## config.mk

```make
export PLATFORM = ihp-sg13g2
export DESIGN_NAME = rs_param
export DESIGN_NICKNAME = d
export VERILOG_FILES = /design/src/rtl/rs_param.sv
export SDC_FILE = /design/constraint.sdc
export NUM_CORES = 1
export LEC_CHECK = 0
export ABC_AREA = 1
export BUFFER_PORTS_ARGS = -buffer_cell sg13g2_buf_2
export CAP_MARGIN = 20
export CORE_MARGIN = 20
export CORE_UTILIZATION = 60
export DETAILED_ROUTE_END_ITERATION = 12
export PLACE_DENSITY_LB_ADDON = 0.2
export SLEW_MARGIN = 10
export SYNTH_ARGS = -nofsm -noshare
export SYNTH_HDL_FRONTEND = slang
export SYNTH_SLANG_ARGS = --single-unit
```

## constraint.sdc

```tcl
create_clock -name clk -period 1.7 [get_ports clk]
set_input_delay 0.17 -clock clk [delete_from_list [all_inputs] [get_ports clk]]
set_output_delay 0.17 -clock clk [all_outputs]
set_load 0.005 [all_outputs]
```

## src/rtl/rs_param.sv

```systemverilog
// Parametrised reservation station: buffers renamed micro-ops for one functional unit,
// wakes sources from NUM_CDB broadcast ports and issues the oldest ready op.
module rs_param #(
    parameter int DEPTH     = 8,
    parameter int NUM_CDB   = 2,
    parameter int PREG_W    = 7,
    parameter int ROB_TAG_W = 4,
    parameter int PAYLOAD_W = 96,
    parameter int CNT_W     = $clog2(DEPTH + 1)
) (
    input  logic                        clk,
    input  logic                        rst,
    input  logic                        flush_i,
    input  logic                        disp_valid_i,
    output logic                        disp_ready_o,
    input  logic [PAYLOAD_W-1:0]        disp_payload_i,
    input  logic [ROB_TAG_W-1:0]        disp_rob_tag_i,
    input  logic [PREG_W-1:0]           disp_rs1_tag_i,
    input  logic [PREG_W-1:0]           disp_rs2_tag_i,
    input  logic                        disp_rs1_ready_i,
    input  logic                        disp_rs2_ready_i,
    input  logic [NUM_CDB-1:0]          cdb_valid_i,
    input  logic [NUM_CDB*PREG_W-1:0]   cdb_tag_i,
    output logic                        issue_valid_o,
    input  logic                        issue_ready_i,
    output logic [PAYLOAD_W-1:0]        issue_payload_o,
    output logic [ROB_TAG_W-1:0]        issue_rob_tag_o,
    output logic [PREG_W-1:0]           issue_rs1_tag_o,
    output logic [PREG_W-1:0]           issue_rs2_tag_o,
    output logic [CNT_W-1:0]            count_o
);

    logic [DEPTH-1:0]     valid_q, valid_d, rs1_rdy_q, rs1_rdy_d, rs2_rdy_q, rs2_rdy_d;
    logic [PREG_W-1:0]    rs1_tag_q [DEPTH];
    logic [PREG_W-1:0]    rs1_tag_d [DEPTH];
    logic [PREG_W-1:0]    rs2_tag_q [DEPTH];
    logic [PREG_W-1:0]    rs2_tag_d [DEPTH];
    logic [ROB_TAG_W-1:0] rob_q [DEPTH];
    logic [ROB_TAG_W-1:0] rob_d [DEPTH];
    logic [PAYLOAD_W-1:0] pay_q [DEPTH];
    logic [PAYLOAD_W-1:0] pay_d [DEPTH];
    // older_q[i][j] set means entry i was dispatched before entry j
    logic [DEPTH-1:0]     older_q [DEPTH];
    logic [DEPTH-1:0]     older_d [DEPTH];
    logic [CNT_W-1:0]     count_q, count_d;

    logic [DEPTH-1:0]     cand_s, blk_s, sel_s, wr_oh_s;
    logic                 found_s, disp_fire_s, issue_fire_s;

    function automatic logic cdb_hit(input logic [PREG_W-1:0]         tag,
                                     input logic [NUM_CDB-1:0]        vld,
                                     input logic [NUM_CDB*PREG_W-1:0] tags);
        logic hit;
        hit = 1'b0;
        for (int k = 0; k < NUM_CDB; k++) begin
            hit = hit | (vld[k] && (tags[k*PREG_W +: PREG_W] == tag));
        end
        return hit;
    endfunction

    // Oldest-ready select: a candidate is blocked by any older candidate
    always_comb begin
        cand_s = valid_q & rs1_rdy_q & rs2_rdy_q;
        blk_s  = '0;
        sel_s  = '0;
        for (int i = 0; i < DEPTH; i++) begin
            for (int j = 0; j < DEPTH; j++) begin
                blk_s[i] = blk_s[i] | ((i != j) && cand_s[j] && older_q[j][i]);
            end
            sel_s[i] = cand_s[i] & ~blk_s[i];
        end
    end

    // Issue mux, handshakes and lowest-free slot pick
    always_comb begin
        disp_ready_o    = (count_q != CNT_W'(DEPTH));
        issue_valid_o   = (|cand_s) && !flush_i && !rst;
        issue_fire_s    = issue_valid_o && issue_ready_i;
        disp_fire_s     = disp_valid_i && disp_ready_o && !flush_i;
        count_o         = count_q;
        issue_payload_o = '0;
        issue_rob_tag_o = '0;
        issue_rs1_tag_o = '0;
        issue_rs2_tag_o = '0;
        found_s         = 1'b0;
        wr_oh_s         = '0;
        for (int i = 0; i < DEPTH; i++) begin
            issue_payload_o = issue_payload_o | (pay_q[i]     & {PAYLOAD_W{sel_s[i]}});
            issue_rob_tag_o = issue_rob_tag_o | (rob_q[i]     & {ROB_TAG_W{sel_s[i]}});
            issue_rs1_tag_o = issue_rs1_tag_o | (rs1_tag_q[i] & {PREG_W{sel_s[i]}});
            issue_rs2_tag_o = issue_rs2_tag_o | (rs2_tag_q[i] & {PREG_W{sel_s[i]}});
            wr_oh_s[i]      = !valid_q[i] && !found_s;
            found_s         = found_s | !valid_q[i];
        end
    end

    // Entry next-state: dispatch write with bypass, wakeup, issue free, flush
    always_comb begin
        valid_d   = valid_q;
        rs1_rdy_d = rs1_rdy_q;
        rs2_rdy_d = rs2_rdy_q;
        rs1_tag_d = rs1_tag_q;
        rs2_tag_d = rs2_tag_q;
        rob_d     = rob_q;
        pay_d     = pay_q;
        older_d   = older_q;
        count_d   = count_q;
        for (int i = 0; i < DEPTH; i++) begin
            if (disp_fire_s && wr_oh_s[i]) begin
                valid_d[i]   = 1'b1;
                rs1_rdy_d[i] = disp_rs1_ready_i | cdb_hit(disp_rs1_tag_i, cdb_valid_i, cdb_tag_i);
                rs2_rdy_d[i] = disp_rs2_ready_i | cdb_hit(disp_rs2_tag_i, cdb_valid_i, cdb_tag_i);
                rs1_tag_d[i] = disp_rs1_tag_i;
                rs2_tag_d[i] = disp_rs2_tag_i;
                rob_d[i]     = disp_rob_tag_i;
                pay_d[i]     = disp_payload_i;
            end else begin
                valid_d[i]   = valid_q[i] & ~(issue_fire_s & sel_s[i]);
                rs1_rdy_d[i] = rs1_rdy_q[i] | cdb_hit(rs1_tag_q[i], cdb_valid_i, cdb_tag_i);
                rs2_rdy_d[i] = rs2_rdy_q[i] | cdb_hit(rs2_tag_q[i], cdb_valid_i, cdb_tag_i);
                rs1_tag_d[i] = rs1_tag_q[i];
                rs2_tag_d[i] = rs2_tag_q[i];
                rob_d[i]     = rob_q[i];
                pay_d[i]     = pay_q[i];
            end
            for (int j = 0; j < DEPTH; j++) begin
                older_d[i][j] = (disp_fire_s && wr_oh_s[j]) ? (i != j) :
                                ((disp_fire_s && wr_oh_s[i]) ? 1'b0 : older_q[i][j]);
            end
        end
        if (flush_i) begin
            valid_d = '0;
            count_d = '0;
        end else begin
            case ({disp_fire_s, issue_fire_s})
                2'b10:   count_d = count_q + CNT_W'(1);
                2'b01:   count_d = count_q - CNT_W'(1);
                default: count_d = count_q;
            endcase
        end
    end

    // Control state with synchronous reset
    always_ff @(posedge clk) begin
        if (rst) begin
            valid_q <= '0;
            count_q <= '0;
        end else begin
            valid_q <= valid_d;
            count_q <= count_d;
        end
    end

    // Entry contents and age matrix; only meaningful where valid_q is set
    always_ff @(posedge clk) begin
        rs1_rdy_q <= rs1_rdy_d;
        rs2_rdy_q <= rs2_rdy_d;
        rs1_tag_q <= rs1_tag_d;
        rs2_tag_q <= rs2_tag_d;
        rob_q     <= rob_d;
        pay_q     <= pay_d;
        older_q   <= older_d;
    end

endmodule

```

Word level (Yosys, flattened, before mapping)
Index checks and enable logic that the tools add are counted.
{ "classes": {"n_addsub": 2, "n_eq_ne": 39, "mux": 25, "bitwise_logic": 192, "n_reduce_logical": 131} }
{ "op_table": {"columns": ["cell", "n"], "rows": [
  ["96-bit bitwise AND", 8],
  ["96-bit OR", 7],
  ["7-bit equality test", 36],
  ["7-bit bitwise AND", 16],
  ["1-bit logical AND", 112],
  ["7-bit OR", 14],
  ["1-bit OR", 90],
  ["4-bit bitwise AND", 8],
  ["4-bit OR", 7],
  ["1-bit bitwise AND", 24],
  ["1-bit two-way mux", 24],
  ["8-bit bitwise AND", 2],
  ["1-bit logical NOT", 16],
  ["1-bit NOT", 16],
  ["4-bit case mux with 2 select lines", 1],
  ["8-bit OR reduction", 1],
  ["4-bit by 1-bit adder with 4-bit output, second input constant", 1],
  ["4-bit != test, second input constant", 1],
  ["4-bit by 1-bit subtractor with 4-bit output, second input constant", 1],
  ["2-bit by 1-bit equality test with 1-bit output, second input constant", 1],
  ["2-bit equality test, second input constant", 1],
  ["2-bit nonzero test", 1],
  ["2-bit OR reduction", 1]
]} }
{ "word_totals": {"ff_bits": 996, "inputBits": 137, "out_inout_bits": 120, "elab_cells": 481} }

Longest topological paths before layout
Gate-level depths: netlist of run 1.
{ "depth": {"word_depth": 19, "mapped_depth": 15, "ltp_nobuf": 12} }

Worst setup path before layout of run 1
No wires, ideal clock.
{ "synth_path": {"path_type": "register to output", "start": "register valid_q[5]", "end": "output issue_payload_o[69]", "t_arrival_ns": 1.077, "required_ns": 1.530, "path_slack_ns": 0.453, "stages_incl_launch_ff": 10, "path_buffers": 4, "path_cell_list": "dfrbpq_1 > nand3_1 > buf_8 > nor4_1 > and3_1 > buf_4 > buf_8 > buf_4 > a22oi_1 > nand4_1"} }
{ "synth_via": {"elab_chain_cells": 16, "elab_cells_between_ends": 58, "cone_classes": "bitwise: 51; reduce/logical: 7"} }
{ "synth_rtl": {"columns": ["item", "line", "source"], "rows": [
  ["start, declared", "33", "logic [DEPTH-1:0] valid_q, valid_d, rs1_rdy_q, rs1_rdy_d, rs2_rdy_q, rs2_rdy_d;"],
  ["start signal, assigned", "149", "valid_q <= valid_d;"],
  ["8-bit bitwise AND * (2 in series)", "63", "cand_s = valid_q & rs1_rdy_q & rs2_rdy_q;"],
  ["1-bit logical AND", "68", "blk_s[i] = blk_s[i] | ((i != j) && cand_s[j] && older_q[j][i]);"],
  ["1-bit OR (3 in series)", "68", null],
  ["1-bit NOT", "70", "sel_s[i] = cand_s[i] & ~blk_s[i];"],
  ["1-bit bitwise AND", "70", null],
  ["96-bit bitwise AND", "88", "issue_payload_o = issue_payload_o | (pay_q[i] & {PAYLOAD_W{sel_s[i]}});"],
  ["96-bit OR (6 in series)", "88", null],
  ["96-bit OR *", "88", null],
  ["end, declared", "26", "output logic [PAYLOAD_W-1:0] issue_payload_o,"]
]} }
Mark *: on every way between the ends. The rest lies on a longest branch, timed or not.

Worst setup path after layout of run 1
{ "layout_path": {"start": "register valid_q[0]", "end": "register valid_q[7]"} }
{ "layout_via": {"elab_chain_cells": 15, "elab_cells_between_ends": 29, "cone_classes": "mux: 1; bitwise: 19; reduce/logical: 9"} }
{ "layout_rtl": {"columns": ["item", "line", "source"], "rows": [
  ["8-bit bitwise AND (2 in series)", "63", null],
  ["1-bit logical AND", "68", null],
  ["1-bit OR (6 in series)", "68", null],
  ["1-bit NOT", "70", null],
  ["1-bit bitwise AND", "70", null],
  ["1-bit bitwise AND", "118", "valid_d[i] = valid_q[i] & ~(issue_fire_s & sel_s[i]);"],
  ["1-bit NOT", "118", null],
  ["1-bit bitwise AND", "118", null],
  ["1-bit two-way mux *", "109", "if (disp_fire_s && wr_oh_s[i]) begin"]
]} }
Marks and branches as above.
A chain may end at the register's enable or synchronous reset.

==> results by group, run 1 <==
Run status
  • Status: finished with violations
  • Failing checks: fanout limit, setup timing

Critical path
  • Max incr delay on CP: 0.18 ns
  • CP max stage cell: dfrbpq_2
  • Worst EP required: 1.97 ns
  • Worst setup SP type: flop
  • Worst Path Buf+Inv: 18
  • Crit path capture type: flop
  • Critical path class: reg -> reg
  • Crit-path cells: nand3_1, buf_8, o21ai_1, nor2_1, nand2_2, buf_1, buf_1, buf_1, buf_1, buf_1, buf_1, buf_1, buf_2, buf_8, buf_1, buf_1, buf_1, buf_1, buf_1, buf_1, buf_1, buf_1, o21ai_1, a21oi_1
  • Worst-path fanout max: 4
  • Delay-heaviest family, CP: buffers and inverters
  • Most used cell, CP: buf_1
  • CP arrival: 2.52 ns

Timing
  • Final setup TNS: -44.14 ns
  • Setup Skew: 0.0132 ns
  • RSZ-0062 raised after global routing: yes
  • Max-fanout violation count: 1
  • Final setup fails: 115
  • Worst Tran Pin Value: 0.311 ns
  • Rel. slew slack: 87.6%
  • Final Cycle Share: 132%
  • Hold Fails Final Rpt: 0
  • Hold_ws: 0.0756 ns
  • Fin crit period: 2.25 ns
  • Slew Viols, Final: 0
  • Fmax achieved: 444 MHz
  • PnR worst setup slack: -0.551 ns

Routing
  • Post-DRT Antenna Nets: 0
  • Drt first pass iters: 5
  • DRC viols: 0
  • Post-DR wirelength/cell: 31.1 µm
  • DRT iter0 DRCs: 3,179
  • Total wire length: 203 mm
  • Vias post-DR: 41,590
  • Vias per inst: 6.37

Cells and area
  • Final net count: 6,659
  • Finished Layout Cells: 6,524
  • Design area: 0.107 mm²
  • Util after Layout: 76.9%
  • FF+latch area: 0.0488 mm²
  • Ant diodes: 0
  • Synth-to-layout area growth: 26.4%
  • Fraction of layout cells with a size suffix above 1: 13.6%
  • Multi-input logic area: 0.0281 mm²
  • FILL cells: 5,486

Clocking
  • Clk root buf: buf_16
  • Skew-Pair Late Insertion Delay: 0.41 ns
  • Clk slew on worst S/H paths: 0.02 ns
  • TritonCTS buffer count: 174
  • Clock sink total: 996
  • CTS tree: built
  • Max clock buf depth: 4
  • H-tree depth: 5

Placed design
  • Placed cell area: 0.0946 mm²
  • Dpl cells: 6,231
  • Place WS: -0.0451 ns
  • Port Buf Inserts: 256
  • GP Congestion: 0.565
  • DP Wirelength: 144 mm

Global routing
  • Initial antenna violation count: 0
  • GRT overflow: 0
  • Largest net degree at the start of global routing: 17
  • First-pass GRT wire length: 298 mm
  • GRT Overall Usage: 14.5%
  • Number of global-route vias before repair: 40,491

Synthesis
  • Yosys warns: 1
  • Post-synth cell types: 34
  • Synth top area share: 57.7%
  • Area contributors post-synth: dfrbpq_1 (58%), o21ai_1 (8.3%), a22oi_1 (6.9%)
  • Sequential fraction of the synthesis area: 57.7%
  • Avg Inst Size Synth: 17.7 µm²
  • Largest area contributor in the netlist: dfrbpq_1
  • Post-Syn Instances: 4,788
  • Synthesized area: 0.0846 mm²
  • Yosys reg bits: 996

Power
  • LEAKAGE: 2900 nW
  • Total power: 58.3 mW
  • Pwr Density: 545 mW/mm²
  • Maximum VDD drop: 21.8 mV

Floorplan
  • Tap Count: 0
  • Die width: 416 µm
  • Row cnt: 98
  • Starting density of the core: 60.9%
  • Die boundary height: 416 µm
  • Die Footprint: 0.173 mm²
  • Number of I/O pins: 257
  • Core area: 0.139 mm²

Job
  • # Max-Cap Violations: 0

Worst hold path
  • Path category of the worst min-delay check: in -> reg
## synthesized netlist by cell type
master,n
a21o_1,40
a21oi_1,257
a21oi_2,3
a221oi_1,39
a22oi_1,539
and2_1,2
and2_2,1
and3_1,8
and4_1,4
buf_1,117
buf_16,2
buf_2,163
buf_4,80
buf_8,117
dfrbpq_1,996
inv_1,213
inv_2,18
inv_4,12
nand2_1,777
nand2_2,12
nand2b_1,9
nand3_1,22
nand3b_1,3
nand4_1,153
nor2_1,294
nor2_2,6
nor2b_1,9
nor3_1,27
nor3_2,1
nor4_1,15
o21ai_1,774
tiehi,1
xnor2_1,37
xor2_1,37
## placed cells by master (no fill, tap or decap), drive strengths merged, types with 19 or more instances in the layout
cell type / count
a21o: 40
a21oi: 260
a221oi: 39
a22oi: 539
buf: 1200
dfrbpq: 996
dlygate4sd3: 19
inv: 244
nand2: 789
nand3: 22
nand4: 153
nor2: 300
nor3: 28
o21ai: 774
tiehi: 996
xnor2: 37
xor2: 37
## per-layer routing
metal   share of wire [%]  GRT usage (%)  routed length [µm]  vias to the layer above
Metal5               0.34         0.0256                 680                        -
Metal4                7.8           1.18               15800                       87
Metal3                 43           23.0               87100                     2216
Metal2                 49           35.2               99300                    19307
Metal1                  -              -                   -                    19980
## kinds of logic after synthesis
logic type,synth area share (%)
simple gates,12.6
xor+xnor,1.27
compound gates,19.3
buf+inv,9.17
flops,57.7
other cells,0.00858
## flip-flops by register name, indices dropped and copies added, names as in the netlist
register / cells
valid_q: 8
count_o: 4
rs2_rdy_q: 8
rob_q: 32
older_q: 56
pay_q: 768
rs2_tag_q: 56
rs1_rdy_q: 8
rs1_tag_q: 56
## final timing paths
check,from,end,slack (ns),cells after the start
setup / recovery,valid_q[0],valid_q[7],-0.55,24
hold / removal,disp_payload_i[77],pay_q[269],0.08,3
setup reg to reg,valid_q[0],valid_q[7],-0.55,24
hold reg to reg,pay_q[26],pay_q[26],0.29,2
## what timing repair did
| item | in CTS | in global routing |
|---|---|---|
| setup endpoints to repair | 146 | 307 |
| setup buffers | 82 | 50 |
| endpoints found under the hold margin | 28 | 0 |
| gates resized for setup | 209 | 171 |
| pin swaps | 116 | 136 |
| hold buffers | 19 | 0 |
## layout make-up
| cell class | count | share of cell area (%) |
|---|---|---|
| Clock inverter | 1 | 0.0102 |
| Tie cell | 996 | 6.76 |
| Multi-Input combinational cell | 3069 | 26.3 |
| Clock buffer | 177 | 7.51 |
| Sequential cell | 996 | 45.6 |
| Inverter | 243 | 1.34 |
| Timing Repair Buffer | 1042 | 12.4 |
## tightest hold or removal path: stages
cell and delay, ns:
buf_2 0.05, inv_1 0.11, a21oi_1 0.08
## report_power, final
group / switching [mW] / total, mW / internal [mW]
registers: 0.532 / 33.6 / 33.0
logic: 1.44 / 2.20 / 0.764
clock network: 7.39 / 22.5 / 15.2
(Power assumes the default switching activity.)
==> run 2, diff against run 1 <==
SKIP_CTS_REPAIR_TIMING = 1   (was unset)
==> results by group, run 2 (synthesized netlist as in run 1, its figures left out) <==
Power
  • LEAKAGE: 2940 nW
  • Switching Fraction: 16.0%
  • Combinational power share: 3.7%
  • Reg power frac: 57.6%
  • Total power: 58.2 mW
  • Clock share of power: 38.6%
  • Maximum VDD drop: 18.5 mV
  • Pwr Density: 555 mW/mm²
  • NetSw: 9.29 mW
  • Pint: 48.9 mW

Routing
  • Vias post-DR: 41,010
  • WL Metal3: 85.7 mm
  • DRC viols: 0
  • Total wire length: 197 mm
  • WL Metal2: 97.5 mm
  • Post-DRT Antenna Nets: 0
  • Metal4 wire len: 13.2 mm
  • Post-DR wirelength/cell: 30.5 µm
  • Vias per inst: 6.35
  • DRT iter0 DRCs: 2,997
  • Drt first pass iters: 5

Global routing
  • GRT Overall Usage: 14.2%
  • Largest net degree at the start of global routing: 17
  • Initial antenna violation count: 0
  • Number of global-route vias before repair: 39,706
  • Most Used Layer, Global Route: Metal2
  • GRT overflow: 0
  • First-pass GRT wire length: 292 mm
  • Metal2 Usage GRT: 34.2%
  • Metal4 usage: 0.967%
  • Grt Metal3 use: 22.8%

Critical path
  • Worst-path fanout max: 8
  • CP arrival: 1.97 ns
  • Worst EP required: 1.53 ns
  • Worst setup SP type: flop
  • R2r worst-path depth: 10
  • Crit. Startpoint: rs2_rdy_q[5]
  • RR Startpoint: valid_q[1]
  • Reg2Reg Setup Slack: 0.06 ns
  • RR Endpoint: pay_q[89]
  • Critical path class: reg -> out
  • Crit path capture type: output port

Cells and area
  • Final net count: 6,597
  • Commonest cells after routing, fill and taps aside: tiehi (996), dfrbpq_1 (988), nand2_1 (777)
  • Most common library cell in the layout ignoring fill and taps: tiehi
  • Biggest register: pay_q
  • Ant diodes: 0
  • Max reg flops: 768
  • Fraction of layout cells with a size suffix above 1: 13.0%
  • Synth-to-layout area growth: 23.9%

Placed design
  • GP Congestion: 0.565
  • DP Wirelength: 144 mm
  • Port Buf Inserts: 256
  • Place WS: -0.0451 ns

Timing
  • Worst Tran Pin Value: 0.314 ns
  • Setup Skew: 0.0131 ns
  • Final Cycle Share: 126%
  • RSZ-0062 raised after global routing: yes
  • PnR worst setup slack: -0.437 ns
  • Fmax achieved: 468 MHz
  • Final setup fails: 114
  • Slew Viols, Final: 0
  • Rel. slew slack: 87.5%
  • Hold Fails Final Rpt: 0
  • Fin crit period: 2.14 ns
  • Max-fanout violation count: 1

Worst hold path
  • Hold path startpoint: disp_payload_i[69]
  • Worst Hold End: pay_q[741]
  • Hold Path Cell Cnt: 3
  • Path category of the worst min-delay check: in -> reg

Floorplan
  • Number of I/O pins: 257
  • Die width: 416 µm
  • Row cnt: 98
  • Die Footprint: 0.173 mm²
  • Starting density of the core: 60.9%
  • Tap Count: 0
  • Die boundary height: 416 µm
  • Core area: 0.139 mm²

Clocking
  • Clk slew on worst S/H paths: 0.03 ns
  • CTS tree: built
  • Clk root buf: buf_16
  • Clock sink total: 996
  • TritonCTS buffer count: 174
  • Skew-Pair Late Insertion Delay: 0.41 ns
  • H-tree depth: 5
  • Max clock buf depth: 4

Job
  • # Max-Cap Violations: 0

Run status
  • Failing checks: fanout limit, setup timing
  • Status: finished with violations
run 2: changes by cell type in the layout (fill, tap and decap cells not counted), sizes merged:
cell,previous run,this run
dlygate4sd3,19,10
buf,1200,1147
run 2: per-layer routing:
metal   part of all wire, %  vias up
Metal5                 0.38        -
Metal2                   49    19083
Metal3                   43     1968
Metal1                    -    19858
Metal4                  6.7      101
run 2: power groups by stage:
stage                     clock network, mW  registers (mW)  logic (mW)
after global placement                    0            33.7        1.92
after global routing                   23.3            33.6        2.39
final                                  22.5            33.6        2.16
after detailed placement                  0            33.8        2.00
after CTS                              22.5            33.5        2.02
after floorplan                           0            33.5        1.46
run 2: how the worst max path moves through the flow:
stage	to	slack [ns]	cells after the start
5_1_grt	issue_payload_o[48]	-0.60	10
4_1_cts	issue_payload_o[53]	-0.57	10
6_report	issue_rs1_tag_o[1]	-0.44	10
3_5_place_dp	pay_q[1]	-0.05	13
3_3_place_gp	issue_payload_o[23]	-0.04	10
2_1_floorplan	issue_payload_o[69]	0.45	9
run 2: worst max-delay path, cell delays in order, from the launching register on:
cell and delay (ns):
dfrbpq_1 0.18, nand3_1 0.14, buf_8 0.13, o21ai_1 0.11
a221oi_1 0.09, and3_2 0.18, buf_16 0.11, buf_4 0.10
a22oi_1 0.08, nand4_1 0.28, buf_2 0.16
run 2: cell type report:
type                    instances  area (µm²)
multi-input cells            3069       28100
clock inverters                 1        10.9
clock buffers                 177        8030
fillers                      5762       34200
flip-flops and latches        996       48800
inverters                     243        1430
repair buffers                980       11200
tie cells                     996        7230
run 2: per-stage QoR:
step           utilization (%)  TNS (ns)  hold slack, ns  std cells  instance area, µm²
6_report                  75.4    -39.16          0.0708       6462              105000
5_1_grt                   75.4    -59.37         0.00437       6462              105000
3_3_place_gp              68.0    -0.205           0.276       6228               94600
2_1_floorplan                -         0           0.267       5783               91800
4_1_cts                   73.8    -56.95          -0.121       6409              103000
3_5_place_dp              68.1    -0.441           0.281       6231               94600
==> run 3, diff against run 2 <==
CORE_MARGIN = unset   (was 20)
REMOVE_ABC_BUFFERS = 1   (was unset)
==> results by group, run 3 (synthesized netlist as in run 1, its figures left out) <==
Global routing
  • GRT overflow: 0
  • First-pass GRT wire length: 290 mm
  • Number of global-route vias before repair: 39,834
  • GRT Overall Usage: 14.3%
  • Largest net degree at the start of global routing: 17
  • Initial antenna violation count: 0

Power
  • Combinational power share: 3.7%
  • NetSw: 9.26 mW
  • Clock share of power: 38.6%
  • Total power: 58.2 mW
  • Reg power frac: 57.7%
  • Pint: 48.9 mW
  • Pwr Density: 547 mW/mm²
  • LEAKAGE: 2910 nW
  • Switching Fraction: 15.9%
  • Maximum VDD drop: 22.2 mV

Cells and area
  • Max reg flops: 768
  • Most common library cell in the layout ignoring fill and taps: tiehi
  • Finished Layout Cells: 6,508
  • Design area: 0.106 mm²
  • Synth-to-layout area growth: 25.7%
  • Fraction of layout cells with a size suffix above 1: 13.2%
  • Final net count: 6,643
  • Biggest register: pay_q
  • Util after Layout: 76.6%
  • Commonest cells after routing, fill and taps aside: tiehi (996), dfrbpq_1 (988), nand2_1 (775)
  • Ant diodes: 0

Critical path
  • Critical path class: reg -> out
  • Worst-path fanout max: 8
  • Worst EP required: 1.53 ns
  • CP arrival: 1.98 ns
  • Worst setup SP type: flop
  • Crit path capture type: output port

Clocking
  • Skew-Pair Late Insertion Delay: 0.41 ns
  • CTS tree: built
  • Clock sink total: 996
  • Clk slew on worst S/H paths: 0.02 ns
  • H-tree depth: 5
  • Max clock buf depth: 4
  • Clk root buf: buf_16
  • TritonCTS buffer count: 174

Timing
  • Fin crit period: 2.15 ns
  • PnR worst setup slack: -0.447 ns
  • Final setup fails: 114
  • Setup Skew: 0.0141 ns
  • Slew Viols, Final: 0
  • Worst Tran Pin Value: 0.348 ns
  • RSZ-0062 raised after global routing: yes
  • Rel. slew slack: 86.1%
  • Max-fanout violation count: 1
  • Fmax achieved: 466 MHz
  • Hold Fails Final Rpt: 0
  • Final setup TNS: -39.79 ns
  • Hold_ws: 0.0663 ns
  • Final Cycle Share: 126%

Floorplan
  • Core area: 0.139 mm²
  • Die boundary height: 411 µm
  • Tap Count: 0
  • Number of I/O pins: 257
  • Die width: 411 µm
  • Die Footprint: 0.169 mm²
  • Starting density of the core: 60.9%
  • Row cnt: 98

Routing
  • Post-DRT Antenna Nets: 0
  • Total wire length: 199 mm
  • Vias post-DR: 41,253
  • DRC viols: 0
  • Post-DR wirelength/cell: 30.6 µm
  • Drt first pass iters: 5
  • Vias per inst: 6.34
  • DRT iter0 DRCs: 3,160

Run status
  • Status: finished with violations
  • Failing checks: fanout limit, setup timing

Placed design
  • Placed cell area: 0.0947 mm²
  • Place WS: -0.165 ns
  • DP Wirelength: 144 mm
  • Dpl cells: 6,247
  • GP Congestion: 0.590
  • Port Buf Inserts: 256

Job
  • # Max-Cap Violations: 0

Worst hold path
  • Path category of the worst min-delay check: in -> reg
## run 3: cell count changes in the layout (fill, tap and decap cells not counted), sizes merged
cell         previous run  this run
dlygate4sd3            10        18
buf                  1147      1185
## run 3: final cells by class
type / instances / area (µm²)
multi-input cells: 3069 / 28100
fillers: 5468 / 32500
tie cells: 996 / 7230
clock inverters: 1 / 10.9
clock buffers: 177 / 8030
repair buffers: 1026 / 12800
flip-flops and latches: 996 / 48800
inverters: 243 / 1440
## run 3: worst max-delay path: stages, from the launching register on
cell	delay (ns)
dfrbpq_1	0.19
nand3_1	0.12
buf_8	0.12
o21ai_1	0.12
a221oi_1	0.08
and3_2	0.16
buf_16	0.10
buf_16	0.08
buf_16	0.08
buf_16	0.08
a22oi_1	0.13
nand4_1	0.19
buf_2	0.13
## run 3: routing by layer
| layer | vias up | track usage [%] | routed length [µm] |
|---|---|---|---|
| Metal1 | 19978 | - | - |
| Metal2 | 19146 | 34.2 | 96900 |
| Metal3 | 2037 | 23.3 | 87000 |
| Metal4 | 92 | 0.854 | 14700 |
| Metal5 | - | 0.0540 | 707 |
## run 3: power groups by stage
stage / clock network [mW] / logic, mW / registers (mW)
2_1_floorplan: 0 / 1.33 / 33.6
3_3_place_gp: 0 / 1.92 / 33.7
3_5_place_dp: 0 / 1.99 / 33.8
4_1_cts: 22.4 / 2.02 / 33.5
5_1_grt: 23.3 / 2.41 / 33.6
6_report: 22.5 / 2.18 / 33.6
## run 3: path summary, 6_finish.rpt
check,startpoint,endpoint,slack (ns),cells past startpoint
worst max register to register,valid_q[0],pay_q[12],0.03,11
worst min register to register,pay_q[581],pay_q[581],0.29,2
worst max-delay path,rs2_rdy_q[5],issue_payload_o[83],-0.45,12
worst min-delay path,disp_payload_i[40],pay_q[232],0.07,3
